<file path="src/rtl/flow_pifo_ctrl_pkg.sv">
// -----------------------------------------------------------------------------
// pifo_headers
//   Shared constants and types for the flow-level PIFO controller.
//   FlowId / Priority describe the default configuration; FlowCtrlState is the
//   controller FSM encoding.
// -----------------------------------------------------------------------------
package pifo_headers;

   localparam int NUM_FLOWS        = 8;
   localparam int FIFO_DEPTH       = 16;
   localparam int PRIO_WIDTH       = 16;
   localparam int FIFO_COUNT_WIDTH = $clog2(FIFO_DEPTH + 1);
   localparam int FLOW_ID_WIDTH    = (NUM_FLOWS > 1) ? $clog2(NUM_FLOWS) : 1;

   typedef logic [FLOW_ID_WIDTH-1:0] FlowId;
   typedef logic [PRIO_WIDTH-1:0]    Priority;

   typedef enum logic {
      IDLE     = 1'b0,
      REINSERT = 1'b1
   } FlowCtrlState;

endpackage

</file>
<file path="src/rtl/flow_pifo_ctrl_if.sv">
// -----------------------------------------------------------------------------
// flow_pifo_ctrl_if
//   Bundles every non-clock/reset signal of flow_pifo_ctrl.
//   master : the controller (drives the o__* signals)
//   slave  : the surrounding ingress/egress logic, flow FIFOs and pifo_set
//   Groups: enqueue request/ready, dequeue request/valid/flow id,
//           per-flow FIFO strobes + head priorities, pifo_set push/pop, empty.
// -----------------------------------------------------------------------------
interface flow_pifo_ctrl_if #(
   parameter int NUM_FLOWS  = 8,
   parameter int PRIO_WIDTH = 16
);
   localparam int ID_W = (NUM_FLOWS > 1) ? $clog2(NUM_FLOWS) : 1;

   logic                                 i__enqueue;
   logic [ID_W-1:0]                      i__enqueue_flow_id;
   logic [PRIO_WIDTH-1:0]                i__enqueue_priority;
   logic                                 o__enqueue_ready;
   logic                                 i__dequeue;
   logic                                 o__dequeue_valid;
   logic [ID_W-1:0]                      o__dequeue_flow_id;
   logic [NUM_FLOWS-1:0]                 o__fifo_enqueue;
   logic [NUM_FLOWS-1:0]                 o__fifo_dequeue;
   logic [NUM_FLOWS-1:0][PRIO_WIDTH-1:0] i__fifo_head_priority;
   logic                                 o__pifo_push_valid;
   logic [ID_W-1:0]                      o__pifo_push_flow_id;
   logic [PRIO_WIDTH-1:0]                o__pifo_push_priority;
   logic                                 i__pifo_push_ready;
   logic                                 i__pifo_pop_valid;
   logic [ID_W-1:0]                      i__pifo_pop_flow_id;
   logic                                 o__pifo_pop;
   logic                                 o__empty;

   modport master (
      input  i__enqueue, i__enqueue_flow_id, i__enqueue_priority, i__dequeue,
             i__fifo_head_priority, i__pifo_push_ready, i__pifo_pop_valid,
             i__pifo_pop_flow_id,
      output o__enqueue_ready, o__dequeue_valid, o__dequeue_flow_id,
             o__fifo_enqueue, o__fifo_dequeue, o__pifo_push_valid,
             o__pifo_push_flow_id, o__pifo_push_priority, o__pifo_pop, o__empty
   );

   modport slave (
      output i__enqueue, i__enqueue_flow_id, i__enqueue_priority, i__dequeue,
             i__fifo_head_priority, i__pifo_push_ready, i__pifo_pop_valid,
             i__pifo_pop_flow_id,
      input  o__enqueue_ready, o__dequeue_valid, o__dequeue_flow_id,
             o__fifo_enqueue, o__fifo_dequeue, o__pifo_push_valid,
             o__pifo_push_flow_id, o__pifo_push_priority, o__pifo_pop, o__empty
   );

endinterface

</file>
<file path="src/rtl/flow_pifo_ctrl_count_table.sv">
// -----------------------------------------------------------------------------
// flow_count_table
//   Per-flow packet counters and PIFO-membership bits.
//   clk, reset        : clock, synchronous active-high reset
//   inc_en/inc_idx    : +1 on one flow (enqueue accepted)
//   dec_en/dec_idx    : -1 on one flow (dequeue accepted); may hit the same
//                       flow as inc in one cycle, leaving the count unchanged
//   set_pifo_en/idx   : mark a flow as present in pifo_set
//   clr_pifo_en/idx   : mark a flow as absent from pifo_set
//   count, in_pifo    : registered state per flow
//   all_zero          : every counter is zero
// -----------------------------------------------------------------------------
module flow_count_table #(
   parameter int NUM_FLOWS  = 8,
   parameter int FIFO_DEPTH = 16,
   parameter int CNT_W      = $clog2(FIFO_DEPTH + 1),
   parameter int ID_W       = (NUM_FLOWS > 1) ? $clog2(NUM_FLOWS) : 1
) (
   input  logic                            clk,
   input  logic                            reset,
   input  logic                            inc_en,
   input  logic [ID_W-1:0]                 inc_idx,
   input  logic                            dec_en,
   input  logic [ID_W-1:0]                 dec_idx,
   input  logic                            set_pifo_en,
   input  logic [ID_W-1:0]                 set_pifo_idx,
   input  logic                            clr_pifo_en,
   input  logic [ID_W-1:0]                 clr_pifo_idx,
   output logic [NUM_FLOWS-1:0][CNT_W-1:0] count,
   output logic [NUM_FLOWS-1:0]            in_pifo,
   output logic                            all_zero
);

   genvar gi;
   generate
      for (gi = 0; gi < NUM_FLOWS; gi++) begin : g_flow
         logic [CNT_W-1:0] count_reg;
         logic             in_pifo_reg;
         logic             inc_hit;
         logic             dec_hit;
         logic             set_hit;
         logic             clr_hit;

         assign inc_hit = inc_en      && (inc_idx      == ID_W'(gi));
         assign dec_hit = dec_en      && (dec_idx      == ID_W'(gi));
         assign set_hit = set_pifo_en && (set_pifo_idx == ID_W'(gi));
         assign clr_hit = clr_pifo_en && (clr_pifo_idx == ID_W'(gi));

         always_ff @(posedge clk) begin
            if (reset) begin
               count_reg   <= '0;
               in_pifo_reg <= 1'b0;
            end else begin
               // inc and dec together cancel out
               if (inc_hit && !dec_hit) begin
                  count_reg <= count_reg + CNT_W'(1);
               end else if (dec_hit && !inc_hit) begin
                  count_reg <= count_reg - CNT_W'(1);
               end
               if (set_hit) begin
                  in_pifo_reg <= 1'b1;
               end else if (clr_hit) begin
                  in_pifo_reg <= 1'b0;
               end
            end
         end

         assign count[gi]   = count_reg;
         assign in_pifo[gi] = in_pifo_reg;
      end
   endgenerate

   assign all_zero = ~|count;

endmodule

</file>
<file path="src/rtl/flow_pifo_ctrl.sv">
// -----------------------------------------------------------------------------
// flow_pifo_ctrl
//   Sequencing controller for the flow-level PIFO. A flow is held in pifo_set
//   exactly while its FIFO is non-empty, ranked by its head-packet priority.
//   A pop of a flow that still has packets is followed by a one-cycle
//   REINSERT state that pushes the flow back with its new head priority.
//   clk   : clock
//   reset : synchronous, active-high
//   bus   : enqueue/dequeue handshakes, flow FIFO strobes and head
//           priorities, pifo_set push/pop, empty flag (see flow_pifo_ctrl_if)
// -----------------------------------------------------------------------------
module flow_pifo_ctrl
   import pifo_headers::*;
#(
   parameter int NUM_FLOWS  = pifo_headers::NUM_FLOWS,
   parameter int FIFO_DEPTH = pifo_headers::FIFO_DEPTH,
   parameter int PRIO_WIDTH = pifo_headers::PRIO_WIDTH
) (
   input  logic             clk,
   input  logic             reset,
   flow_pifo_ctrl_if.master bus
);

   localparam int CNT_W = $clog2(FIFO_DEPTH + 1);
   localparam int ID_W  = (NUM_FLOWS > 1) ? $clog2(NUM_FLOWS) : 1;

   FlowCtrlState state_reg, state_next;
   logic [ID_W-1:0] reinsert_fid_reg, reinsert_fid_next;

   logic [NUM_FLOWS-1:0][CNT_W-1:0] count;
   logic [NUM_FLOWS-1:0]            in_pifo;
   logic                            all_zero;

   logic [ID_W-1:0] enq_fid;
   logic [ID_W-1:0] pop_fid;
   logic            enq_ready;
   logic            enq_accept;
   logic            new_push;
   logic            deq_valid;
   logic            deq_accept;
   logic            reinsert_needed;

   assign enq_fid = bus.i__enqueue_flow_id;
   assign pop_fid = bus.i__pifo_pop_flow_id;

   assign enq_ready  = (state_reg == IDLE)
                    && (count[enq_fid] < CNT_W'(FIFO_DEPTH))
                    && (in_pifo[enq_fid] || bus.i__pifo_push_ready);
   assign enq_accept = bus.i__enqueue && enq_ready;
   assign new_push   = enq_accept && !in_pifo[enq_fid];

   assign deq_valid  = (state_reg == IDLE) && bus.i__pifo_pop_valid;
   assign deq_accept = bus.i__dequeue && deq_valid;

   // Packets left in the popped flow after this cycle: count-1 plus a
   // same-cycle enqueue to it. A popped flow always holds at least one
   // packet, so "remaining > 0" reduces to the form below.
   assign reinsert_needed = deq_accept
                         && ((count[pop_fid] > CNT_W'(1))
                             || (enq_accept && (enq_fid == pop_fid)));

   flow_count_table #(
      .NUM_FLOWS (NUM_FLOWS),
      .FIFO_DEPTH(FIFO_DEPTH),
      .CNT_W     (CNT_W),
      .ID_W      (ID_W)
   ) u_count_table (
      .clk         (clk),
      .reset       (reset),
      .inc_en      (enq_accept),
      .inc_idx     (enq_fid),
      .dec_en      (deq_accept),
      .dec_idx     (pop_fid),
      .set_pifo_en (new_push),
      .set_pifo_idx(enq_fid),
      // a committed reinsert keeps the flow counted as present in pifo_set
      .clr_pifo_en (deq_accept && !reinsert_needed),
      .clr_pifo_idx(pop_fid),
      .count       (count),
      .in_pifo     (in_pifo),
      .all_zero    (all_zero)
   );

   always_ff @(posedge clk) begin
      if (reset) begin
         state_reg        <= IDLE;
         reinsert_fid_reg <= '0;
      end else begin
         state_reg        <= state_next;
         reinsert_fid_reg <= reinsert_fid_next;
      end
   end

   always_comb begin
      state_next                = state_reg;
      reinsert_fid_next         = reinsert_fid_reg;
      bus.o__pifo_push_valid    = 1'b0;
      bus.o__pifo_push_flow_id  = enq_fid;
      bus.o__pifo_push_priority = bus.i__enqueue_priority;

      case (state_reg)
         IDLE: begin
            bus.o__pifo_push_valid = new_push;
            if (reinsert_needed) begin
               state_next        = REINSERT;
               reinsert_fid_next = pop_fid;
            end
         end
         REINSERT: begin
            // head priority register already reflects the post-pop head
            bus.o__pifo_push_valid    = 1'b1;
            bus.o__pifo_push_flow_id  = reinsert_fid_reg;
            bus.o__pifo_push_priority = bus.i__fifo_head_priority[reinsert_fid_reg];
            if (bus.i__pifo_push_ready) begin
               state_next = IDLE;
            end
         end
         default: begin
            state_next = IDLE;
         end
      endcase
   end

   assign bus.o__enqueue_ready   = enq_ready;
   assign bus.o__dequeue_valid   = deq_valid;
   assign bus.o__dequeue_flow_id = pop_fid;
   assign bus.o__pifo_pop        = deq_accept;
   assign bus.o__fifo_enqueue    = enq_accept ? (NUM_FLOWS'(1) << enq_fid) : '0;
   assign bus.o__fifo_dequeue    = deq_accept ? (NUM_FLOWS'(1) << pop_fid) : '0;
   assign bus.o__empty           = all_zero;

endmodule
</file>
<file path="src/flat_wrapper.sv">
// flat-port wrapper written by rule: the top's interface ports become plain ports
module flow_pifo_ctrl_flat import pifo_headers::*;
#(
   parameter int NUM_FLOWS  = pifo_headers::NUM_FLOWS,
   parameter int FIFO_DEPTH = pifo_headers::FIFO_DEPTH,
   parameter int PRIO_WIDTH = pifo_headers::PRIO_WIDTH
)
  (clk, reset, bus_i__enqueue, bus_i__enqueue_flow_id, bus_i__enqueue_priority, bus_i__dequeue, bus_i__fifo_head_priority, bus_i__pifo_push_ready, bus_i__pifo_pop_valid, bus_i__pifo_pop_flow_id, bus_o__enqueue_ready, bus_o__dequeue_valid, bus_o__dequeue_flow_id, bus_o__fifo_enqueue, bus_o__fifo_dequeue, bus_o__pifo_push_valid, bus_o__pifo_push_flow_id, bus_o__pifo_push_priority, bus_o__pifo_pop, bus_o__empty);
  flow_pifo_ctrl_if #(.NUM_FLOWS(NUM_FLOWS), .PRIO_WIDTH(PRIO_WIDTH)) bus_i ();
  input  logic clk;
  input  logic reset;
  input wire logic [$bits(bus_i.i__enqueue)-1:0] bus_i__enqueue;
  input wire logic [$bits(bus_i.i__enqueue_flow_id)-1:0] bus_i__enqueue_flow_id;
  input wire logic [$bits(bus_i.i__enqueue_priority)-1:0] bus_i__enqueue_priority;
  input wire logic [$bits(bus_i.i__dequeue)-1:0] bus_i__dequeue;
  input wire logic [$bits(bus_i.i__fifo_head_priority)-1:0] bus_i__fifo_head_priority;
  input wire logic [$bits(bus_i.i__pifo_push_ready)-1:0] bus_i__pifo_push_ready;
  input wire logic [$bits(bus_i.i__pifo_pop_valid)-1:0] bus_i__pifo_pop_valid;
  input wire logic [$bits(bus_i.i__pifo_pop_flow_id)-1:0] bus_i__pifo_pop_flow_id;
  output wire logic [$bits(bus_i.o__enqueue_ready)-1:0] bus_o__enqueue_ready;
  output wire logic [$bits(bus_i.o__dequeue_valid)-1:0] bus_o__dequeue_valid;
  output wire logic [$bits(bus_i.o__dequeue_flow_id)-1:0] bus_o__dequeue_flow_id;
  output wire logic [$bits(bus_i.o__fifo_enqueue)-1:0] bus_o__fifo_enqueue;
  output wire logic [$bits(bus_i.o__fifo_dequeue)-1:0] bus_o__fifo_dequeue;
  output wire logic [$bits(bus_i.o__pifo_push_valid)-1:0] bus_o__pifo_push_valid;
  output wire logic [$bits(bus_i.o__pifo_push_flow_id)-1:0] bus_o__pifo_push_flow_id;
  output wire logic [$bits(bus_i.o__pifo_push_priority)-1:0] bus_o__pifo_push_priority;
  output wire logic [$bits(bus_i.o__pifo_pop)-1:0] bus_o__pifo_pop;
  output wire logic [$bits(bus_i.o__empty)-1:0] bus_o__empty;
  assign bus_i.i__enqueue = bus_i__enqueue;
  assign bus_i.i__enqueue_flow_id = bus_i__enqueue_flow_id;
  assign bus_i.i__enqueue_priority = bus_i__enqueue_priority;
  assign bus_i.i__dequeue = bus_i__dequeue;
  assign bus_i.i__fifo_head_priority = bus_i__fifo_head_priority;
  assign bus_i.i__pifo_push_ready = bus_i__pifo_push_ready;
  assign bus_i.i__pifo_pop_valid = bus_i__pifo_pop_valid;
  assign bus_i.i__pifo_pop_flow_id = bus_i__pifo_pop_flow_id;
  assign bus_o__enqueue_ready = bus_i.o__enqueue_ready;
  assign bus_o__dequeue_valid = bus_i.o__dequeue_valid;
  assign bus_o__dequeue_flow_id = bus_i.o__dequeue_flow_id;
  assign bus_o__fifo_enqueue = bus_i.o__fifo_enqueue;
  assign bus_o__fifo_dequeue = bus_i.o__fifo_dequeue;
  assign bus_o__pifo_push_valid = bus_i.o__pifo_push_valid;
  assign bus_o__pifo_push_flow_id = bus_i.o__pifo_push_flow_id;
  assign bus_o__pifo_push_priority = bus_i.o__pifo_push_priority;
  assign bus_o__pifo_pop = bus_i.o__pifo_pop;
  assign bus_o__empty = bus_i.o__empty;
  flow_pifo_ctrl #(.NUM_FLOWS(NUM_FLOWS), .FIFO_DEPTH(FIFO_DEPTH), .PRIO_WIDTH(PRIO_WIDTH)) u_core (.clk(clk), .reset(reset), .bus(bus_i));
endmodule
</file>
<file path="config.mk">
export PLATFORM = asap7
export DESIGN_NAME = flow_pifo_ctrl_flat
export DESIGN_NICKNAME = d
export VERILOG_FILES = /design/src/rtl/flow_pifo_ctrl_pkg.sv /design/src/rtl/flow_pifo_ctrl_if.sv /design/src/rtl/flow_pifo_ctrl_count_table.sv /design/src/rtl/flow_pifo_ctrl.sv /design/src/flat_wrapper.sv
export SDC_FILE = /design/constraint.sdc
export NUM_CORES = 1
export LEC_CHECK = 0
export BUFFER_PORTS_ARGS = -buffer_cell BUFx2_ASAP7_75t_R
export CORE_ASPECT_RATIO = 0.75
export CORE_MARGIN = 3
export CORE_UTILIZATION = 58
export CORNER = WC
export DETAILED_ROUTE_END_ITERATION = 12
export GPL_TIMING_DRIVEN = 0
export PLACE_DENSITY = 0.95
export REMOVE_ABC_BUFFERS = 1
export SYNTH_ARGS = -nofsm -noshare
export SYNTH_HDL_FRONTEND = slang
export SYNTH_HIERARCHICAL = 1
export SYNTH_MINIMUM_KEEP_SIZE = 0
export SYNTH_SLANG_ARGS = --single-unit
</file>
<file path="constraint.sdc">
# times in ps, capacitances in fF
create_clock -name clk -period 2220 [get_ports clk]
set_clock_uncertainty 20 [all_clocks]
set_input_delay 222 -clock clk [delete_from_list [all_inputs] [get_ports clk]]
set_output_delay 222 -clock clk [all_outputs]
set_load 10 [all_outputs]
</file>
<file path="asap7_excerpts/config.mk">
# Excerpt of asap7/config.mk
# A value set with ?= is a default, which the design's own settings replace.
export DONT_USE_CELLS          = *x1p*_ASAP7* *xp*_ASAP7*
export DONT_USE_CELLS          += SDF* ICG*
export IO_PLACER_H             ?= M4
export IO_PLACER_V             ?= M5
export MIN_ROUTING_LAYER       ?= M2
export MIN_CLK_ROUTING_LAYER   ?= M4
export MAX_ROUTING_LAYER       ?= M7
</file>
<file path="asap7_excerpts/tech.lef">
# Excerpt of asap7/lef/asap7_tech_1x_201209.lef
LAYER M2
  TYPE ROUTING ;
  DIRECTION HORIZONTAL ;
  WIDTH 0.018 ;
  PITCH 0.045 0.036 ;
END M2
LAYER M3
  TYPE ROUTING ;
  DIRECTION VERTICAL ;
  PITCH 0.036 ;
  WIDTH 0.018 ;
END M3
LAYER M4
  TYPE ROUTING ;
  DIRECTION HORIZONTAL ;
  PITCH 0.048 ;
  WIDTH 0.024 ;
END M4
LAYER M5
  TYPE ROUTING ;
  DIRECTION VERTICAL ;
  PITCH 0.048 ;
  WIDTH 0.024 ;
END M5
LAYER M6
  TYPE ROUTING ;
  DIRECTION HORIZONTAL ;
  PITCH 0.064 ;
  WIDTH 0.032 ;
END M6
LAYER M7
  TYPE ROUTING ;
  DIRECTION VERTICAL ;
  PITCH 0.064 ;
  WIDTH 0.032 ;
  TYPE ROUTING ;
  DIRECTION VERTICAL ;
END M7
# Excerpt of asap7/lef/asap7sc7p5t_28_R_1x_220121a.lef
SITE asap7sc7p5t
  CLASS CORE ;
  SIZE 0.054 BY 0.270 ;
END asap7sc7p5t
</file>
<file path="asap7_excerpts/setRC.tcl">
# Excerpt of asap7/setRC.tcl
# Resistance in kohm and capacitance in fF, per um of wire. Final timing uses extracted values instead.
set_layer_rc -layer M2 -resistance 4.62311E-02 -capacitance 1.84542E-01
set_layer_rc -layer M3 -resistance 3.63251E-02 -capacitance 1.53955E-01
set_layer_rc -layer M4 -resistance 2.03083E-02 -capacitance 1.89434E-01
set_layer_rc -layer M5 -resistance 1.93005E-02 -capacitance 1.71593E-01
set_layer_rc -layer M6 -resistance 1.18619E-02 -capacitance 1.76146E-01
set_layer_rc -layer M7 -resistance 1.25311E-02 -capacitance 1.47030E-01
set_wire_rc -signal -resistance 3.23151E-02 -capacitance 1.73323E-01
set_wire_rc -clock -resistance 5.13971E-02 -capacitance 1.44549E-01
</file>
<file path="asap7_excerpts/cells.lib">
/* Parts of the Liberty data used for synthesis and timing (excerpt, values as in the source).
   Cells: for some kinds of gate, the type with the most total area after synthesis of the first
   run. Some cells of the worst setup path after synthesis of the first run are included. Some of
   that path's arcs have their delay table, with only the index points near the path's slews and
   loads. Where several tables fit an arc's edges, the slowest sets its delay; tables that set no
   delay on this path are left out. The other tables are samples, cut to their first index points.
   All files have the units and conditions of the first. Other cells, attributes and tables are
   omitted. */
/* asap7/lib/NLDM/asap7sc7p5t_AO_RVT_SS_nldm_211120.lib.gz */
library (asap7sc7p5t_AO_RVT_SS_nldm_211120) {
  delay_model : table_lookup;
  capacitive_load_unit (1,ff);
  leakage_power_unit : "1pW";
  time_unit : "1ps";
  voltage_unit : "1V";
  nom_temperature : 100;
  nom_voltage : 0.63;
  operating_conditions (PVT_0P63V_100C) {
    process : 1;
    temperature : 100;
    voltage : 0.63;
  }
  lu_table_template (delay_template_7x7_x1) {
    variable_1 : input_net_transition;
    variable_2 : total_output_net_capacitance;
  }
  cell (AO21x1_ASAP7_75t_R) {
    area : 0.08748;
    pin (Y) {
      direction : output;
      function : "(A1 * A2) + (B)";
      max_capacitance : 46.08;
      timing () {
        related_pin : "A1";
        timing_sense : positive_unate;
        timing_type : combinational;
        cell_rise (delay_template_7x7_x1) {
          index_1 ("20, 40, 80");
          index_2 ("0.72, 1.44");
          values ( \
            "28.2136, 33.4025", \
            "32.5675, 37.8214", \
            "39.0299, 44.3527" \
          );
        }
      }
    }
    pin (A1) {
      direction : input;
      capacitance : 0.514506;
      rise_capacitance : 0.514506;
      fall_capacitance : 0.50706;
    }
    pin (A2) {
      direction : input;
      capacitance : 0.528252;
      rise_capacitance : 0.528014;
      fall_capacitance : 0.528252;
    }
    pin (B) {
      direction : input;
      capacitance : 0.529141;
      rise_capacitance : 0.525341;
      fall_capacitance : 0.529141;
    }
  }
}
/* asap7/lib/NLDM/asap7sc7p5t_INVBUF_RVT_SS_nldm_220122.lib.gz */
library (asap7sc7p5t_INVBUF_RVT_SS_nldm_211120) {
  lu_table_template (delay_template_7x7_x1) {
    variable_1 : input_net_transition;
    variable_2 : total_output_net_capacitance;
  }
  cell (INVx1_ASAP7_75t_R) {
    area : 0.04374;
    leakage_power () {
      value : 707.158;
    }
    pin (Y) {
      direction : output;
      function : "!A";
      max_capacitance : 46.08;
      timing () {
        related_pin : "A";
        timing_sense : negative_unate;
        timing_type : combinational;
        cell_rise (delay_template_7x7_x1) {
          index_1 ("40, 80");
          index_2 ("1.44, 2.88");
          values ( \
            "26.8262, 36.9058", \
            "36.0015, 49.924" \
          );
        }
      }
    }
    pin (A) {
      direction : input;
      capacitance : 0.578766;
      rise_capacitance : 0.578766;
      fall_capacitance : 0.578112;
    }
  }
}
/* asap7/lib/NLDM/asap7sc7p5t_OA_RVT_SS_nldm_211120.lib.gz */
library (asap7sc7p5t_OA_RVT_SS_nldm_211120) {
  lu_table_template (delay_template_7x7_x1) {
    variable_1 : input_net_transition;
    variable_2 : total_output_net_capacitance;
  }
  cell (OA211x2_ASAP7_75t_R) {
    area : 0.11664;
    leakage_power () {
      value : 2244.72;
    }
    pin (Y) {
      direction : output;
      function : "(A1 * B * C) + (A2 * B * C)";
      max_capacitance : 92.16;
      timing () {
        related_pin : "C";
        timing_sense : positive_unate;
        timing_type : combinational;
        when : "(A1 * A2 * B)";
        cell_fall (delay_template_7x7_x1) {
          index_1 ("5, 10");
          index_2 ("1.44, 2.88");
          values ( \
            "55.3076, 61.622", \
            "56.8892, 63.1709" \
          );
        }
      }
    }
    pin (A1) {
      direction : input;
      capacitance : 0.452518;
      rise_capacitance : 0.450054;
      fall_capacitance : 0.452518;
    }
    pin (A2) {
      direction : input;
      capacitance : 0.481403;
      rise_capacitance : 0.481403;
      fall_capacitance : 0.480953;
    }
    pin (B) {
      direction : input;
      capacitance : 0.364942;
      rise_capacitance : 0.364942;
      fall_capacitance : 0.359935;
    }
    pin (C) {
      direction : input;
      capacitance : 0.375156;
      rise_capacitance : 0.375156;
      fall_capacitance : 0.368269;
    }
  }
}
/* asap7/lib/NLDM/asap7sc7p5t_SEQ_RVT_SS_nldm_220123.lib */
library (asap7sc7p5t_SEQ_RVT_SS_nldm_220123) {
  power_lut_template (passive_power_template_7x1) {
    variable_1 : input_transition_time;
  }
  cell (DFFHQNx1_ASAP7_75t_R) {
    area : 0.2916;
    leakage_power () {
      value : 3148.24;
    }
    pin (QN) {
      direction : output;
      function : "IQN";
      max_capacitance : 46.08;
    }
    pin (CLK) {
      direction : input;
      capacitance : 0.446638;
      rise_capacitance : 0.446567;
      fall_capacitance : 0.446638;
      internal_power () {
        when : "(!D * !QN)";
        fall_power (passive_power_template_7x1) {
          index_1 ("5, 10");
          values ( \
            "0.451302, 0.449199" \
          );
        }
      }
    }
    pin (D) {
      direction : input;
      capacitance : 0.524726;
      rise_capacitance : 0.524726;
      fall_capacitance : 0.518657;
    }
    ff (IQN,IQNN) {
      clocked_on : "CLK";
      next_state : "!D";
    }
  }
}
/* asap7/lib/NLDM/asap7sc7p5t_SIMPLE_RVT_SS_nldm_211120.lib.gz */
library (asap7sc7p5t_SIMPLE_RVT_SS_nldm_211120) {
  lu_table_template (delay_template_7x7_x1) {
    variable_1 : input_net_transition;
    variable_2 : total_output_net_capacitance;
  }
  cell (AND2x4_ASAP7_75t_R) {
    area : 0.1458;
    pin (Y) {
      direction : output;
      function : "(A * B)";
      max_capacitance : 184.32;
      timing () {
        related_pin : "A";
        timing_sense : positive_unate;
        timing_type : combinational;
        cell_rise (delay_template_7x7_x1) {
          index_1 ("20, 40, 80");
          index_2 ("2.88, 5.76, 11.52, 23.04");
          values ( \
            "31.4045, 37.017, 46.9902, 65.8586", \
            "36.2145, 41.8296, 51.7108, 70.5687", \
            "43.5079, 49.3034, 59.4126, 78.4046" \
          );
        }
      }
    }
    pin (A) {
      direction : input;
      capacitance : 0.952813;
      rise_capacitance : 0.952813;
      fall_capacitance : 0.933266;
    }
    pin (B) {
      direction : input;
      capacitance : 0.914873;
      rise_capacitance : 0.914334;
      fall_capacitance : 0.914873;
    }
  }
  cell (NAND2x1_ASAP7_75t_R) {
    area : 0.08748;
    leakage_power () {
      value : 1019.9;
    }
    pin (Y) {
      direction : output;
      function : "(!A) + (!B)";
      max_capacitance : 46.08;
    }
    pin (A) {
      direction : input;
      capacitance : 0.924899;
      rise_capacitance : 0.924899;
      fall_capacitance : 0.89242;
    }
    pin (B) {
      direction : input;
      capacitance : 0.924444;
      rise_capacitance : 0.924352;
      fall_capacitance : 0.924444;
    }
  }
  cell (NOR2x1_ASAP7_75t_R) {
    area : 0.08748;
    pin (Y) {
      direction : output;
      function : "(!A * !B)";
      max_capacitance : 46.08;
      timing () {
        related_pin : "A";
        timing_sense : negative_unate;
        timing_type : combinational;
        cell_rise (delay_template_7x7_x1) {
          index_1 ("20, 40");
          index_2 ("0.72, 1.44, 2.88");
          values ( \
            "18.4022, 23.1218, 32.4145", \
            "22.2957, 27.9085, 37.6717" \
          );
        }
      }
    }
    pin (A) {
      direction : input;
      capacitance : 0.940205;
      rise_capacitance : 0.913092;
      fall_capacitance : 0.940205;
    }
    pin (B) {
      direction : input;
      capacitance : 0.955654;
      rise_capacitance : 0.955654;
      fall_capacitance : 0.953931;
    }
  }
  cell (OR3x1_ASAP7_75t_R) {
    area : 0.08748;
    pin (Y) {
      direction : output;
      function : "(A) + (B) + (C)";
      max_capacitance : 46.08;
      timing () {
        related_pin : "A";
        timing_sense : positive_unate;
        timing_type : combinational;
        cell_rise (delay_template_7x7_x1) {
          index_1 ("20, 40");
          index_2 ("0.72, 1.44, 2.88");
          values ( \
            "24.4764, 29.3513, 38.6338", \
            "29.8602, 34.7739, 44.2274" \
          );
        }
      }
    }
    pin (A) {
      direction : input;
      capacitance : 0.549179;
      rise_capacitance : 0.549179;
      fall_capacitance : 0.548439;
    }
    pin (B) {
      direction : input;
      capacitance : 0.510903;
      rise_capacitance : 0.504309;
      fall_capacitance : 0.510903;
    }
    pin (C) {
      direction : input;
      capacitance : 0.511424;
      rise_capacitance : 0.50249;
      fall_capacitance : 0.511424;
    }
  }
}
</file>
---- Word level (Yosys, flattened, before mapping) ----
Index checks and enable logic that the tools add are counted.
storage, ports and cells
  register bits ........................... 52
  input port bits ......................... 156
  word-level logic and storage cells ...... 203
cells by class
  add/subtract/negate cells ............... 16
  $lt $le $gt $ge ......................... 5
  eq/ne operators ......................... 15
  shifts and indexed selects .............. 2
  muxes and demuxes ....................... 48
  bitwise gates (word level) .............. 1
  reduce and logical (&&, ||, !) cells .... 98
operators with widths
  operator                                                                       number
  5-bit 2-to-1 mux                                                               18
  1-bit logical AND                                                              57
  16-bit binary-select mux with 3-bit select                                     1
  5-bit by 1-bit adder with 5-bit output (second input constant)                 8
  40-bit OR reduction                                                            1
  5-bit by 1-bit subtractor with 5-bit output (second input constant)            8
  16-bit 2-to-1 mux                                                              2
  2-bit nonzero test                                                             16
  5-bit binary-select mux with 3-bit select                                      2
  3-bit == test (second input constant)                                          8
  1-bit zero test                                                                19
  1-bit 2-to-1 mux                                                               19
  8-bit 2-to-1 mux                                                               2
  1-bit by 3-bit left shift with 8-bit output (first input constant)             2
  3-bit by 2-bit == test with 1-bit output (second input constant)               4
  3-bit by 4-bit less-than comparator with 1-bit output (second input constant)  3
  3-bit by 1-bit == test with 1-bit output (second input constant)               2
  3-bit zero test                                                                2
  5-bit by 1-bit > comparator with 1-bit output (second input constant)          1
  5-bit less-than comparator (second input constant)                             1
  1-bit one-hot mux with 2 select lines                                          2
  1-bit binary-select mux with 3-bit select                                      1
  3-bit == test                                                                  1
  3-bit 2-to-1 mux                                                               1
  3 further kinds                                                                4

---- Longest topological paths before layout ----
Gate-level depths: netlist of the first run.
  word-level depth ........................ 14
  gate-level depth with buffers ........... 18
  gate-level depth less buffers ........... 16

---- By module ----
The synthesis of the first run kept the hierarchy.
modules (own cells, without submodules)
  module            instances  cells an instance  area an instance (µm²)  sequential area each (µm²)
  flow_count_table  1          423                48.478                  13.997
  flow_pifo_ctrl    1          409                37.092                  1.166

---- Worst setup path before layout of the first run ----
No wires, ideal clock.
  path type ............................... input -> register
  start point ............................. input port bus_i__enqueue_flow_id[2]
  end point ............................... register u_core.u_count_table.g_flow[1].count_reg[3]
  library setup time ...................... 28.3 ps
  arrival time ............................ 861.2 ps
  setup slack ............................. 1310.5 ps
  stages .................................. 17
  path buffers ............................ 2
  path through ............................ BUFx6f -> AND2x4 -> OA211x2 -> AOI211x1 -> AO21x1 -> AND2x4 -> INVx1 -> OR4x1 -> BUFx3 -> NOR2x1 -> INVx1 -> FAx1 -> FAx1 -> INVx1 -> OR3x1 -> AND3x1 -> OA21x2
between the ends
  cells in the longest elaborated chain, start to end .. 10
  elaborated cells on any way between the ends .. 16
  classes of those cells .................. order compare (1); eq/ne (1); mux (5); reduce/logical (9)
ends and longest elaborated chain
  item                                       line                              source
  start: declaration                         flat_wrapper.sv:13                input wire logic [$bits(bus_i.i__enqueue_flow_id)-1:0] bus_i__enqueue_flow_id;
  5-bit binary-select mux with 3-bit select  flow_pifo_ctrl.sv:47              && (count[enq_fid] < CNT_W'(FIFO_DEPTH))
  5-bit 2-to-1 mux (not written as such)     flow_pifo_ctrl.sv:47
  5-bit less-than comparator                 flow_pifo_ctrl.sv:47
  1-bit logical AND                          flow_pifo_ctrl.sv:47
  1-bit logical AND (*)                      flow_pifo_ctrl.sv:48              && (in_pifo[enq_fid] || bus.i__pifo_push_ready);
  1-bit logical AND (*)                      flow_pifo_ctrl.sv:49              assign enq_accept = bus.i__enqueue && enq_ready;
  net u_core.enq_accept                      flow_pifo_ctrl.sv:37              logic enq_accept;
  1-bit logical AND (*)                      flow_pifo_ctrl_count_table.sv:44  assign inc_hit = inc_en && (inc_idx == ID_W'(gi));
  1-bit zero test                            flow_pifo_ctrl_count_table.sv:57  end else if (dec_hit && !inc_hit) begin
  1-bit logical AND                          flow_pifo_ctrl_count_table.sv:57
  2-bit nonzero test (no line)               --
  end signal: assignment                     flow_pifo_ctrl_count_table.sv:56  count_reg <= count_reg + CNT_W'(1);
  end signal: assignment                     flow_pifo_ctrl_count_table.sv:58  count_reg <= count_reg - CNT_W'(1);
  end: declaration                           flow_pifo_ctrl_count_table.sv:37  logic [CNT_W-1:0] count_reg;
Mark *: on every way through the listed nets, which the timed path passes. The rest lies on a longest branch. The select of a mux whose other input is x is not followed.
A chain may end at the register's enable or synchronous reset.

---- Worst setup path after layout of the first run ----
  start point ............................. input port bus_i__enqueue_flow_id[0]
  end point ............................... register u_core.u_count_table.g_flow[1].count_reg[3]
Same word-level chain as after synthesis.

---- Cells and area after synthesis of the first run, for the excerpt's cell types ----
instances and area
  cell                           number  area of all instances (µm²)
  DFFHQNx1                       52      15.163
  OA211x2                        78      9.098
  NAND2x1                        99      8.661
  INVx1                          161     7.042
  OR3x1                          64      5.599
  AO21x1                         33      2.887
  NOR2x1                         12      1.050
  AND2x4                         2       0.292
  types not in the excerpt (32)  331     35.779
  total                          832     85.570

---- Cell delays on the worst setup path before layout of the first run ----
No wires, ideal clock.
start of the path
  path type ............................... input -> register
  arrival at the input port ............... 222.0 ps
arcs
  cell      arc        edges         input slew (ps)  load capacitance (fF)  cell delay (ps)  output arrival (ps)
  BUFx6f    A to Y     fall to fall  0.0              7.74                   26.9             248.9
  AND2x4    B to Y     fall to fall  20.3             0.37                   28.5             277.4
  OA211x2   C to Y     fall to fall  9.1              0.82                   53.9             331.3
  AOI211x1  B to Y     fall to rise  21.3             2.29                   38.3             369.6
  AO21x1    A1 to Y    rise to rise  62.6             1.42                   41.4             411.0
  AND2x4    A to Y     rise to rise  27.9             8.66                   43.9             454.9
  INVx1     A to Y     rise to fall  38.2             1.56                   23.7             478.5
  OR4x1     C to Y     fall to fall  24.8             0.59                   58.4             536.9
  BUFx3     A to Y     fall to fall  21.0             5.08                   38.1             575.1
  NOR2x1    A to Y     fall to rise  24.3             2.42                   30.5             605.6
  INVx1     A to Y     rise to fall  42.6             1.40                   23.8             629.3
  FAx1      CI to CON  fall to rise  24.5             2.33                   54.4             683.7
  FAx1      CI to CON  rise to fall  97.6             0.58                   43.0             726.7
  INVx1     A to Y     fall to rise  50.1             1.75                   31.6             758.3
  OR3x1     A to Y     rise to rise  38.2             1.53                   34.9             793.2
  AND3x1    B to Y     rise to rise  27.1             0.51                   37.3             830.5
  OA21x2    A1 to Y    rise to rise  17.9             0.52                   30.8             861.2
at the end point
  arrival time ............................ 861.2 ps
  required time ........................... 2171.7 ps
  setup slack ............................. 1310.5 ps

==> results of run 1 <==
-- critical path, cell delays in order --
cell	delay, ps
BUFx2	82
INVx1	69
AND2x2	54
AO221x1	57
OAI21x1	19
AND2x4	52
INVx1	28
OR4x1	99
NOR2x1	45
INVx1	29
FAx1	60
FAx1	45
INVx1	33
OR3x1	37
AND3x1	39
OA21x2	32
-- layer usage --
| metal | up-vias | wire (um) | global-route usage (%) |
|---|---|---|---|
| M5 | 4 | 318 | 6.72 |
| M1 | 3059 | - | - |
| M6 | 0 | 2 | 0 |
| M3 | 738 | 1130 | 16.8 |
| M2 | 4032 | 809 | 18.6 |
| M7 | - | 0 | 0 |
| M4 | 173 | 400 | 3.71 |
-- cell usage in the layout (no fill, tap or decap), types with 3 or more instances in the layout --
cell type	n
XNOR2x2	19
OA21x2	12
AOI211x1	5
DFFHQNx1	50
OR3x1	64
OR4x1	25
BUFx10	4
AND3x1	36
AND2x2	42
AO22x1	6
AND4x1	34
AO21x1	33
NOR2x1	12
BUFx16f	3
INVx1	159
BUFx2	198
BUFx4	5
NOR3x1	4
FAx1	12
OR2x2	6
MAJx2	4
AND5x1	4
AOI221x1	3
OA211x2	78
AOI21x1	23
OR5x1	3
OAI21x1	7
NAND2x1	99
INVx2	6
-- stage by stage --
stage | cell area (um2) | std cells | setup WS (ps)
after global placement | 96.4 | 1037 | 853
after global routing | 99.9 | 1055 | 1228
after detailed placement | 98.4 | 1044 | 1167
final | 99.9 | 1055 | 1247
after floorplan | 79.8 | 763 | 978
after CTS | 99.4 | 1052 | 1178
-- final timing paths --
kind                                         startpoint                                          end  slack, ps  cells after the start
max                           bus_i__enqueue_flow_id[0]  u_core/u_count_table/g_flow[1].count_reg[3]       1247                     16
min          u_core/u_count_table/g_flow[0].in_pifo_reg   u_core/u_count_table/g_flow[0].in_pifo_reg         79                      2
max reg2reg                            u_core/state_reg  u_core/u_count_table/g_flow[1].count_reg[3]       1357                     15
min reg2reg  u_core/u_count_table/g_flow[0].in_pifo_reg   u_core/u_count_table/g_flow[0].in_pifo_reg         79                      2
-- report_power, final --
| part | internal [mW] | switching [mW] |
|---|---|---|
| registers | 0.0231 | 0.00155 |
| logic | 0.0153 | 0.0176 |
| clock network | 0.00679 | 0.00717 |
-- area by class of cell --
cell class              instances  area (um2)  share of cell area (%)
repair buffers                208        16.9                    16.9
multi-input cells             546        57.3                    57.4
flip-flops and latches         52        15.2                    15.2
well taps                      76        2.22                    2.22
clock buffers                   8        1.04                    1.04
inverters                     165        7.30                    7.31
-- kinds of logic after synthesis --
family / count (synthesis) / synth area share (%)
fa+ha+maj: 16 / 3.48
compound gates: 175 / 23.5
simple gates: 334 / 36.1
buf+inv: 234 / 15.3
xor+xnor: 21 / 3.94
flops: 52 / 17.7
==> out/results.ini, run 1 <==
[status]
outcome=complete, no violations

[drt]
viasPerCell=7.59
dr.pass1.iters=4
routedWlPerCell_um=2.52
antenna_left=0
dr_total_vias=8006
wirelength_um=2660
first_iter_violations=342
remaining_drc_errors=0

[global_route]
grt_pass1_wl_um=3900
grt_use_total_pct=9.28
grt-ovfl-total=0
grt_max_degree=35
grt_pass1_vias=7116

[synth]
ys_top_cells_by_count=INVx1, NAND2x1, OA211x2
synth_area_leaders=DFFHQNx1, OA211x2, NAND2x1, INVx1, OR3x1
yosysTopAreaCellShare_pct=17.7
async_reset_ff_share_pct=0
synthDistinctLibCells=40
synth_most_common_cell=INVx1
avgSynthCellArea_um2=0.103
netlist_area_um2=85.6
synth-seq-cells=52
yosysSeqAreaShare_pct=17.7
synth_area_leader_cell=DFFHQNx1
ys.flop_type=DFFHQNx1
synthCells=832
synth_warnings=34

[worst_hold_path]
hold_path_class=flop to flop

[cells_and_area]
fill_cells=759
final_layout_size_suffix_gt1_share_pct=40.3
antenna_cells=0
area_growth_pct=16.8
largest_reg_flops=40
utilization_pct=69.7
nNetsFinal=1146

[floorplanning]
chipWidth_um=20.0
die-area_um2=331
rows=38
core_um2=143
start_util_pct=59.6
ioPinCount=199
dieHeight_um=16.5

[timing]
final-max-slew-violation-count=0
rsz0062_at_grt=no
min_period_over_period_pct=43.8
hold_viol_final=0
fin_crit_ps=973
tightest_slew_ps=247
hold_ws_ps=79.0
setup_violations=0
fmax_ghz=1.03
setup_tns_ps=0
slew_headroom_pct=22.9

[pwr]
powerDensity_nw_per_um2=728
leakage_nw=1300
p_total_mw=0.0728
irDropWorstVdd_uv=332

[placed_design]
io_buffers=198
gp_congestion=0.632
dp.final_hpwl_um=2180

[cts]
htree_levels=2
cts.sinks=52
cts_buffer_depth=2
cts-root-buf=BUFx4
cts_buffers=5
insertion_delay_ps=87
clk_pin_slew_ps=44
cts_tree=built
cts_resized=0
cts_setup_buffers=0
cts_hold_buf=0

[worst_setup_path]
crit_path_end_kind=flop
arrival_ps=1018
required_ps=2265
crit_type=input port to flop
cp-start-kind=input port
crit_fanout=28

[job]
maxCapViolCount=0

(Power assumes the default switching activity.)
==> run 2: changes to the inputs <==
--- a/config.mk
+++ b/config.mk
@@ -8,11 +8,11 @@
 export BUFFER_PORTS_ARGS = -buffer_cell BUFx2_ASAP7_75t_R
 export CORE_ASPECT_RATIO = 0.75
 export CORE_MARGIN = 3
-export CORE_UTILIZATION = 58
+export CORE_UTILIZATION = 54
 export CORNER = WC
 export DETAILED_ROUTE_END_ITERATION = 12
 export GPL_TIMING_DRIVEN = 0
-export PLACE_DENSITY = 0.95
+export PLACE_DENSITY = 0.94
 export REMOVE_ABC_BUFFERS = 1
 export SYNTH_ARGS = -nofsm -noshare
 export SYNTH_HDL_FRONTEND = slang
==> constraint.sdc (replaced) <==
# times in ps, capacitances in fF
create_clock -name clk -period 980 [get_ports clk]
set_clock_uncertainty 20 [all_clocks]
set_input_delay 98 -clock clk [delete_from_list [all_inputs] [get_ports clk]]
set_output_delay 98 -clock clk [all_outputs]
set_load 10 [all_outputs]
==> run 2 against run 1 <==
  * Sequential power increased by 130%
  * Via count shrank 1.4%
  * Cell count barely moved
  * Critical path depth stayed put
  * Total power is 120% higher
  * Clock power up 100%
  * Highest routed layer is now M5
  * Register-to-register slack worse by 1300 ps
==> out/results.ini, run 2 (synthesis gave the netlist of run 1 again) <==
[worst_setup_path]
crit_chain=BUFx10 > NAND2x1 > OR3x1 > AO221x1 > OAI21x1 > AND2x4 > INVx1 > OR4x1 > NOR2x1 > INVx1 > FAx1 > FAx1 > INVx1 > OR3x1 > AND3x1 > OA21x2  ; was BUFx2 > INVx1 > AND2x2 > AO221x1 > OAI21x1 > AND2x4 > INVx1 > OR4x1 > NOR2x1 > INVx1 > FAx1 > FAx1 > INVx1 > OR3x1 > AND3x1 > OA21x2
reg2regPathDepth=16  ; was 15
crit_path_end_kind=flop  ; unchanged
required_ps=1027  ; was 2265 ps
r2r_start=u_core/state_reg  ; unchanged
max_stage_delay_ps=134  ; was 99 ps
arrival_ps=943  ; was 1018 ps
rrSetupSlack_ps=84  ; was 1357 ps
worst_path_most_repeated_cell=INVx1  ; unchanged
slowest_stage=DFFHQNx2  ; was OR4x1
timing.critical_path.from=u_core/state_reg  ; was bus_i__enqueue_flow_id[0]
crit_fanout=16  ; was 28
r2r_end=u_core/u_count_table/g_flow[1].count_reg[3]  ; unchanged
crit_type=flop to flop  ; was input port to flop
cp-start-kind=flop  ; was input port
endpoint=u_core/u_count_table/g_flow[1].count_reg[3]  ; unchanged

[pwr]
leakage_nw=1290  ; was 1300 nW
powerDensity_nw_per_um2=1600  ; was 728 nW/um2
pwr-share-seq_pct=35.0  ; was 34.0%
p_int_mw=0.0990  ; was 0.0452 mW
combinationalPowerShare_pct=47.2  ; was 46.8%
clkPwrFrac_pct=17.8  ; was 19.2%
p_total_mw=0.160  ; was 0.0728 mW
irDropWorstVdd_uv=793  ; was 332 uV
switching_power_mw=0.0594  ; was 0.0263 mW
swShare_pct=37.2  ; was 36.1%

[global_route]
grt.busiest_layer=M2  ; unchanged
grt_pass1_wl_um=3870  ; was 3900 um
use_m3_pct=14.6  ; was 16.8%
m2_usage_pct=17.0  ; was 18.6%
grt_use_total_pct=8.76  ; was 9.28%
grt_max_degree=35  ; unchanged
grt.m4_usage_pct=3.81  ; was 3.71%
grt-ovfl-total=0  ; unchanged
grt_pass1_vias=7152  ; was 7116

[cells_and_area]
layout_commonest_cell=BUFx2  ; unchanged
antenna_cells=0  ; unchanged
stdcell_area_um2=99.7  ; was 99.9 um2
final_layout_size_suffix_gt1_share_pct=40.4  ; was 40.3%
mostFrequentLayoutCells=BUFx2, INVx1, NAND2x1  ; unchanged
nNetsFinal=1145  ; was 1146
largest_reg_flops=40  ; unchanged
area_growth_pct=16.5  ; was 16.8%

[cts]
cts_resized=0  ; unchanged
cts_buffer_depth=2  ; unchanged
htree_levels=2  ; unchanged
cts-root-buf=BUFx4  ; unchanged
cts_hold_buf=0  ; unchanged
cts_setup_buffers=0  ; unchanged
cts_tree=built  ; unchanged
cts.sinks=52  ; unchanged
cts_buffers=5  ; unchanged
insertion_delay_ps=88  ; was 87 ps
clk_pin_slew_ps=46  ; was 44 ps

[drt]
remaining_drc_errors=0  ; unchanged
antenna_left=0  ; unchanged
dr_total_vias=7892  ; was 8006
viasPerCell=7.47  ; was 7.59
dr.pass1.iters=4  ; unchanged
wl_m2_um=803  ; was 809 um
routedWlPerCell_um=2.52  ; about the same
wl_m3_um=1070  ; was 1130 um
wirelength_um=2670  ; was 2660 um
dr_wl_m4_um=375  ; was 400 um
first_iter_violations=250  ; was 342

[timing]
setup_violations=0  ; unchanged
fin_crit_ps=896
fmax_ghz=1.12
tightest_slew_ps=256  ; was 247 ps
slew_headroom_pct=20.1  ; was 22.9%
min_period_over_period_pct=91.4
rsz0062_at_grt=no  ; unchanged
hold_viol_final=0  ; unchanged
final-max-slew-violation-count=0  ; unchanged
hold_ws_ps=30.4  ; was 79.0 ps

[placed_design]
io_buffers=198  ; unchanged
dp.final_hpwl_um=2210  ; was 2180 um
gp_congestion=0.641  ; was 0.632
placed_area_um2=98.4  ; about the same

[job]
maxCapViolCount=0  ; unchanged

[floorplanning]
chipWidth_um=20.5  ; was 20.0 um
ioPinCount=199  ; unchanged
die-area_um2=347  ; was 331 um2
start_util_pct=56.2  ; was 59.6%
rows=39  ; was 38
core_um2=152  ; was 143 um2
dieHeight_um=16.9  ; was 16.5 um

[worst_hold_path]
hold_path_class=input port to flop  ; was flop to flop
min_path_cells=3  ; was 2

[status]
outcome=complete, no violations  ; unchanged

[run 2: cell types whose count changed in the layout (fill, tap and decap cells not counted), sizes merged]
cell and change:
BUF -1
[run 2: worst min-delay path by stage]
stage	startpoint	to	slack (ps)
3_5_place_dp	u_core/u_count_table/g_flow[0].in_pifo_reg	u_core/u_count_table/g_flow[0].in_pifo_reg	77
2_1_floorplan	reset	u_core/state_reg	69
3_3_place_gp	u_core/u_count_table/g_flow[0].in_pifo_reg	u_core/u_count_table/g_flow[0].in_pifo_reg	77
6_report	bus_i__pifo_push_ready	u_core/state_reg	30
5_1_grt	bus_i__pifo_push_ready	u_core/state_reg	30
4_1_cts	bus_i__pifo_push_ready	u_core/state_reg	30
[run 2: metrics by stage]
step / util [%] / setup WS (ps) / instances / setup TNS, ps
final: 65.4 / 84.4 / 1056 / 0
after global routing: 65.4 / 52.7 / 1056 / 0
after CTS: 65.1 / 61.6 / 1054 / 0
after detailed placement: 64.6 / 50.3 / 1046 / 0
after global placement: 63.3 / -264 / 1039 / -4518
after floorplan: - / -138 / 763 / -2170
[run 2: worst max-delay path: cells and delay by family (launching register included)]
kind / cells / cell delay [ps]
fa+ha+maj: 2 / 107
flops: 1 / 134
compound gates: 3 / 107
buf+inv: 4 / 153
simple gates: 7 / 348
[run 2: cell type report]
class	count	area (um2)
multi-input cells	546	57.3
repair buffers	207	16.7
well taps	78	2.27
inverters	165	7.30
clock buffers	8	0.860
flip-flops and latches	52	15.2
fillers	819	52.7
[run 2: layer usage]
layer | up-vias | share of wire (%)
M7 | - | 0
M6 | 0 | 0
M5 | 0 | 16
M4 | 183 | 14
M3 | 669 | 40
M2 | 3982 | 30
M1 | 3058 | -
[run 2: power groups by stage]
| stage | Sequential (mW) | Combinational, mW | Clock, mW |
|---|---|---|---|
| after CTS | 0.0561 | 0.0747 | 0.0279 |
| after detailed placement | 0.0582 | 0.0745 | 0 |
| final | 0.0559 | 0.0754 | 0.0285 |
| after global placement | 0.0609 | 0.0719 | 0 |
| after global routing | 0.0561 | 0.0783 | 0.0295 |
| after floorplan | 0.0599 | 0.0523 | 0 |
==> run 3: changes to the inputs <==
--- a/config.mk
+++ b/config.mk
@@ -6,13 +6,15 @@
 export NUM_CORES = 1
 export LEC_CHECK = 0
 export BUFFER_PORTS_ARGS = -buffer_cell BUFx2_ASAP7_75t_R
+export CELL_PAD_IN_SITES_DETAIL_PLACEMENT = 0
+export CELL_PAD_IN_SITES_GLOBAL_PLACEMENT = 1
 export CORE_ASPECT_RATIO = 0.75
 export CORE_MARGIN = 3
-export CORE_UTILIZATION = 54
+export CORE_UTILIZATION = 40
 export CORNER = WC
 export DETAILED_ROUTE_END_ITERATION = 12
 export GPL_TIMING_DRIVEN = 0
-export PLACE_DENSITY = 0.94
+export PLACE_DENSITY = 0.95
 export REMOVE_ABC_BUFFERS = 1
 export SYNTH_ARGS = -nofsm -noshare
 export SYNTH_HDL_FRONTEND = slang
==> run 3 against run 2 <==
  * First-iteration DRC count down 20%
  * Global-route usage down 1.6 points
  * Routed wire length up 0.11%
  * Register-to-register slack better by 57 ps
  * Fmax up 5.4%
  * Clock power about the same
  * Cell count up 1.3%
  * Core utilization down 17 points
  * Clock-buffer cell count down 1
  * Sequential share of layout area down 0.098 points
  * Die area up 23%
==> out/results.ini, run 3 (synthesis gave the netlist of run 1 again) <==
[drt]
first_iter_violations=201  ; was 250
antenna_left=0  ; unchanged
wirelength_um=2670  ; about the same
dr.pass1.iters=4  ; unchanged
routedWlPerCell_um=2.49  ; was 2.52 um
viasPerCell=7.16  ; was 7.47
remaining_drc_errors=0  ; unchanged
dr_total_vias=7657  ; was 7892

[placed_design]
place_ws_ps=43.0  ; was 50.3 ps
io_buffers=198  ; unchanged
gp_congestion=0.582  ; was 0.641
dp.final_hpwl_um=2220  ; was 2210 um

[timing]
hold_viol_final=0  ; unchanged
fin_crit_ps=849  ; was 896 ps
fmax_ghz=1.18  ; was 1.12 GHz
tightest_slew_ps=256  ; about the same
worst_slack_ps=131  ; was 84.4 ps
min_period_over_period_pct=86.7  ; was 91.4%
final-max-slew-violation-count=0  ; unchanged
setup_tns_ps=0  ; unchanged
slew_headroom_pct=19.9  ; was 20.1%
setup_violations=0  ; unchanged
rsz0062_at_grt=no  ; unchanged

[cts]
cts_tree=built  ; unchanged
cts_resized=0  ; unchanged
cts.sinks=52  ; unchanged
cts-root-buf=BUFx4  ; unchanged
cts_hold_buf=0  ; unchanged
htree_levels=2  ; unchanged
cts_buffer_depth=2  ; unchanged
cts_setup_buffers=0  ; unchanged
clk_pin_slew_ps=45  ; was 46 ps
insertion_delay_ps=88  ; about the same
cts_buffers=5  ; unchanged

[worst_setup_path]
arrival_ps=897  ; was 943 ps
required_ps=1028  ; was 1027 ps
max_stage_delay_ps=100  ; was 134 ps
crit_path_end_kind=flop  ; unchanged
slowest_stage=OR4x1  ; was DFFHQNx2
cp-start-kind=input port  ; was flop
crit_type=input port to flop  ; was flop to flop
crit_chain=BUFx2 > INVx1 > AND2x2 > AO221x1 > OAI21x1 > AND2x4 > INVx1 > OR4x1 > NOR2x1 > INVx1 > FAx1 > FAx1 > INVx1 > OR3x1 > AND3x1 > OA21x2  ; was BUFx10 > NAND2x1 > OR3x1 > AO221x1 > OAI21x1 > AND2x4 > INVx1 > OR4x1 > NOR2x1 > INVx1 > FAx1 > FAx1 > INVx1 > OR3x1 > AND3x1 > OA21x2
crit_fanout=28  ; was 16
worst_path_most_repeated_cell=INVx1  ; unchanged

[job]
maxCapViolCount=0  ; unchanged

[cells_and_area]
fill_cells=1159  ; was 819
antenna_cells=0  ; unchanged
largest_reg_flops=40  ; unchanged
mostFrequentLayoutCells=BUFx2, INVx1, NAND2x1  ; unchanged
final_layout_size_suffix_gt1_share_pct=40.4  ; unchanged
nNetsFinal=1145  ; unchanged
layout_commonest_cell=BUFx2  ; unchanged
area_growth_pct=17.2  ; was 16.5%

[global_route]
grt-ovfl-total=0  ; unchanged
grt_pass1_vias=6963  ; was 7152
grt_use_total_pct=7.20  ; was 8.76%
grt_pass1_wl_um=3890  ; was 3870 um
grt_max_degree=33  ; was 35

[floorplanning]
chipWidth_um=22.9  ; was 20.5 um
dieHeight_um=18.7  ; was 16.9 um
start_util_pct=40.9  ; was 56.2%
core_um2=209  ; was 152 um2
die-area_um2=427  ; was 347 um2
ioPinCount=199  ; unchanged
rows=46  ; was 39

[pwr]
leakage_nw=1300  ; was 1290 nW
powerDensity_nw_per_um2=1590  ; was 1600 nW/um2
irDropWorstVdd_uv=500  ; was 793 uV

[status]
outcome=complete, no violations  ; unchanged

[worst_hold_path]
hold_path_class=input port to flop  ; unchanged

run 3: report_power, final:
| part | leakage (nW) | internal [mW] | switching [mW] |
|---|---|---|---|
| clock | 14.5 | 0.0117 | 0.0165 |
| sequential | 135 | 0.0523 | 0.00336 |
| combinational | 1150 | 0.0348 | 0.0395 |
run 3: critical path, delay by kind of cell:
kind	cells	cell delay, ps
simple gates	6	328
buf+inv	5	243
compound gates	3	109
fa+ha+maj	2	103
run 3: per-layer routing:
metal / up-vias / routed length [um] / track usage (%)
M1: 3058 / - / -
M2: 3871 / 942 / 15.0
M3: 570 / 1010 / 11.5
M4: 158 / 326 / 2.99
M5: 0 / 395 / 6.49
M6: 0 / 0 / 0
M7: - / 0 / 0
run 3: final timing paths:
check	start	endpoint	slack, ps	cells after the start
worst max-delay path	bus_i__enqueue_flow_id[0]	u_core/u_count_table/g_flow[1].count_reg[3]	131	16
worst min-delay path	bus_i__pifo_push_ready	u_core/state_reg	28	3
worst max register to register	u_core/u_count_table/g_flow[1].count_reg[4]	u_core/u_count_table/g_flow[1].count_reg[3]	141	16
worst min register to register	u_core/u_count_table/g_flow[0].in_pifo_reg	u_core/u_count_table/g_flow[0].in_pifo_reg	79	2
run 3: final cells by class:
type | instances | area, um2 | area share [%]
clock buffers | 7 | 0.787 | 0.785
clock inverters | 1 | 0.0729 | 0.0727
inverters | 165 | 7.30 | 7.28
multi-input cells | 546 | 57.3 | 57.2
flip-flops and latches | 52 | 15.2 | 15.2
well taps | 92 | 2.68 | 2.67
repair buffers | 207 | 16.9 | 16.9
run 3: per-stage QoR:
step,hold WS (ps),instance area [um2],std cells,power (mW),utilization [%]
4_1_cts,27.3,100,1070,0.160,47.9
2_1_floorplan,69.3,79.8,763,0.112,-
5_1_grt,25.0,100,1070,0.165,47.9
6_report,28.5,100,1070,0.159,47.9
3_5_place_dp,78.9,99.5,1062,0.133,47.5
3_3_place_gp,78.5,96.9,1053,0.134,46.3
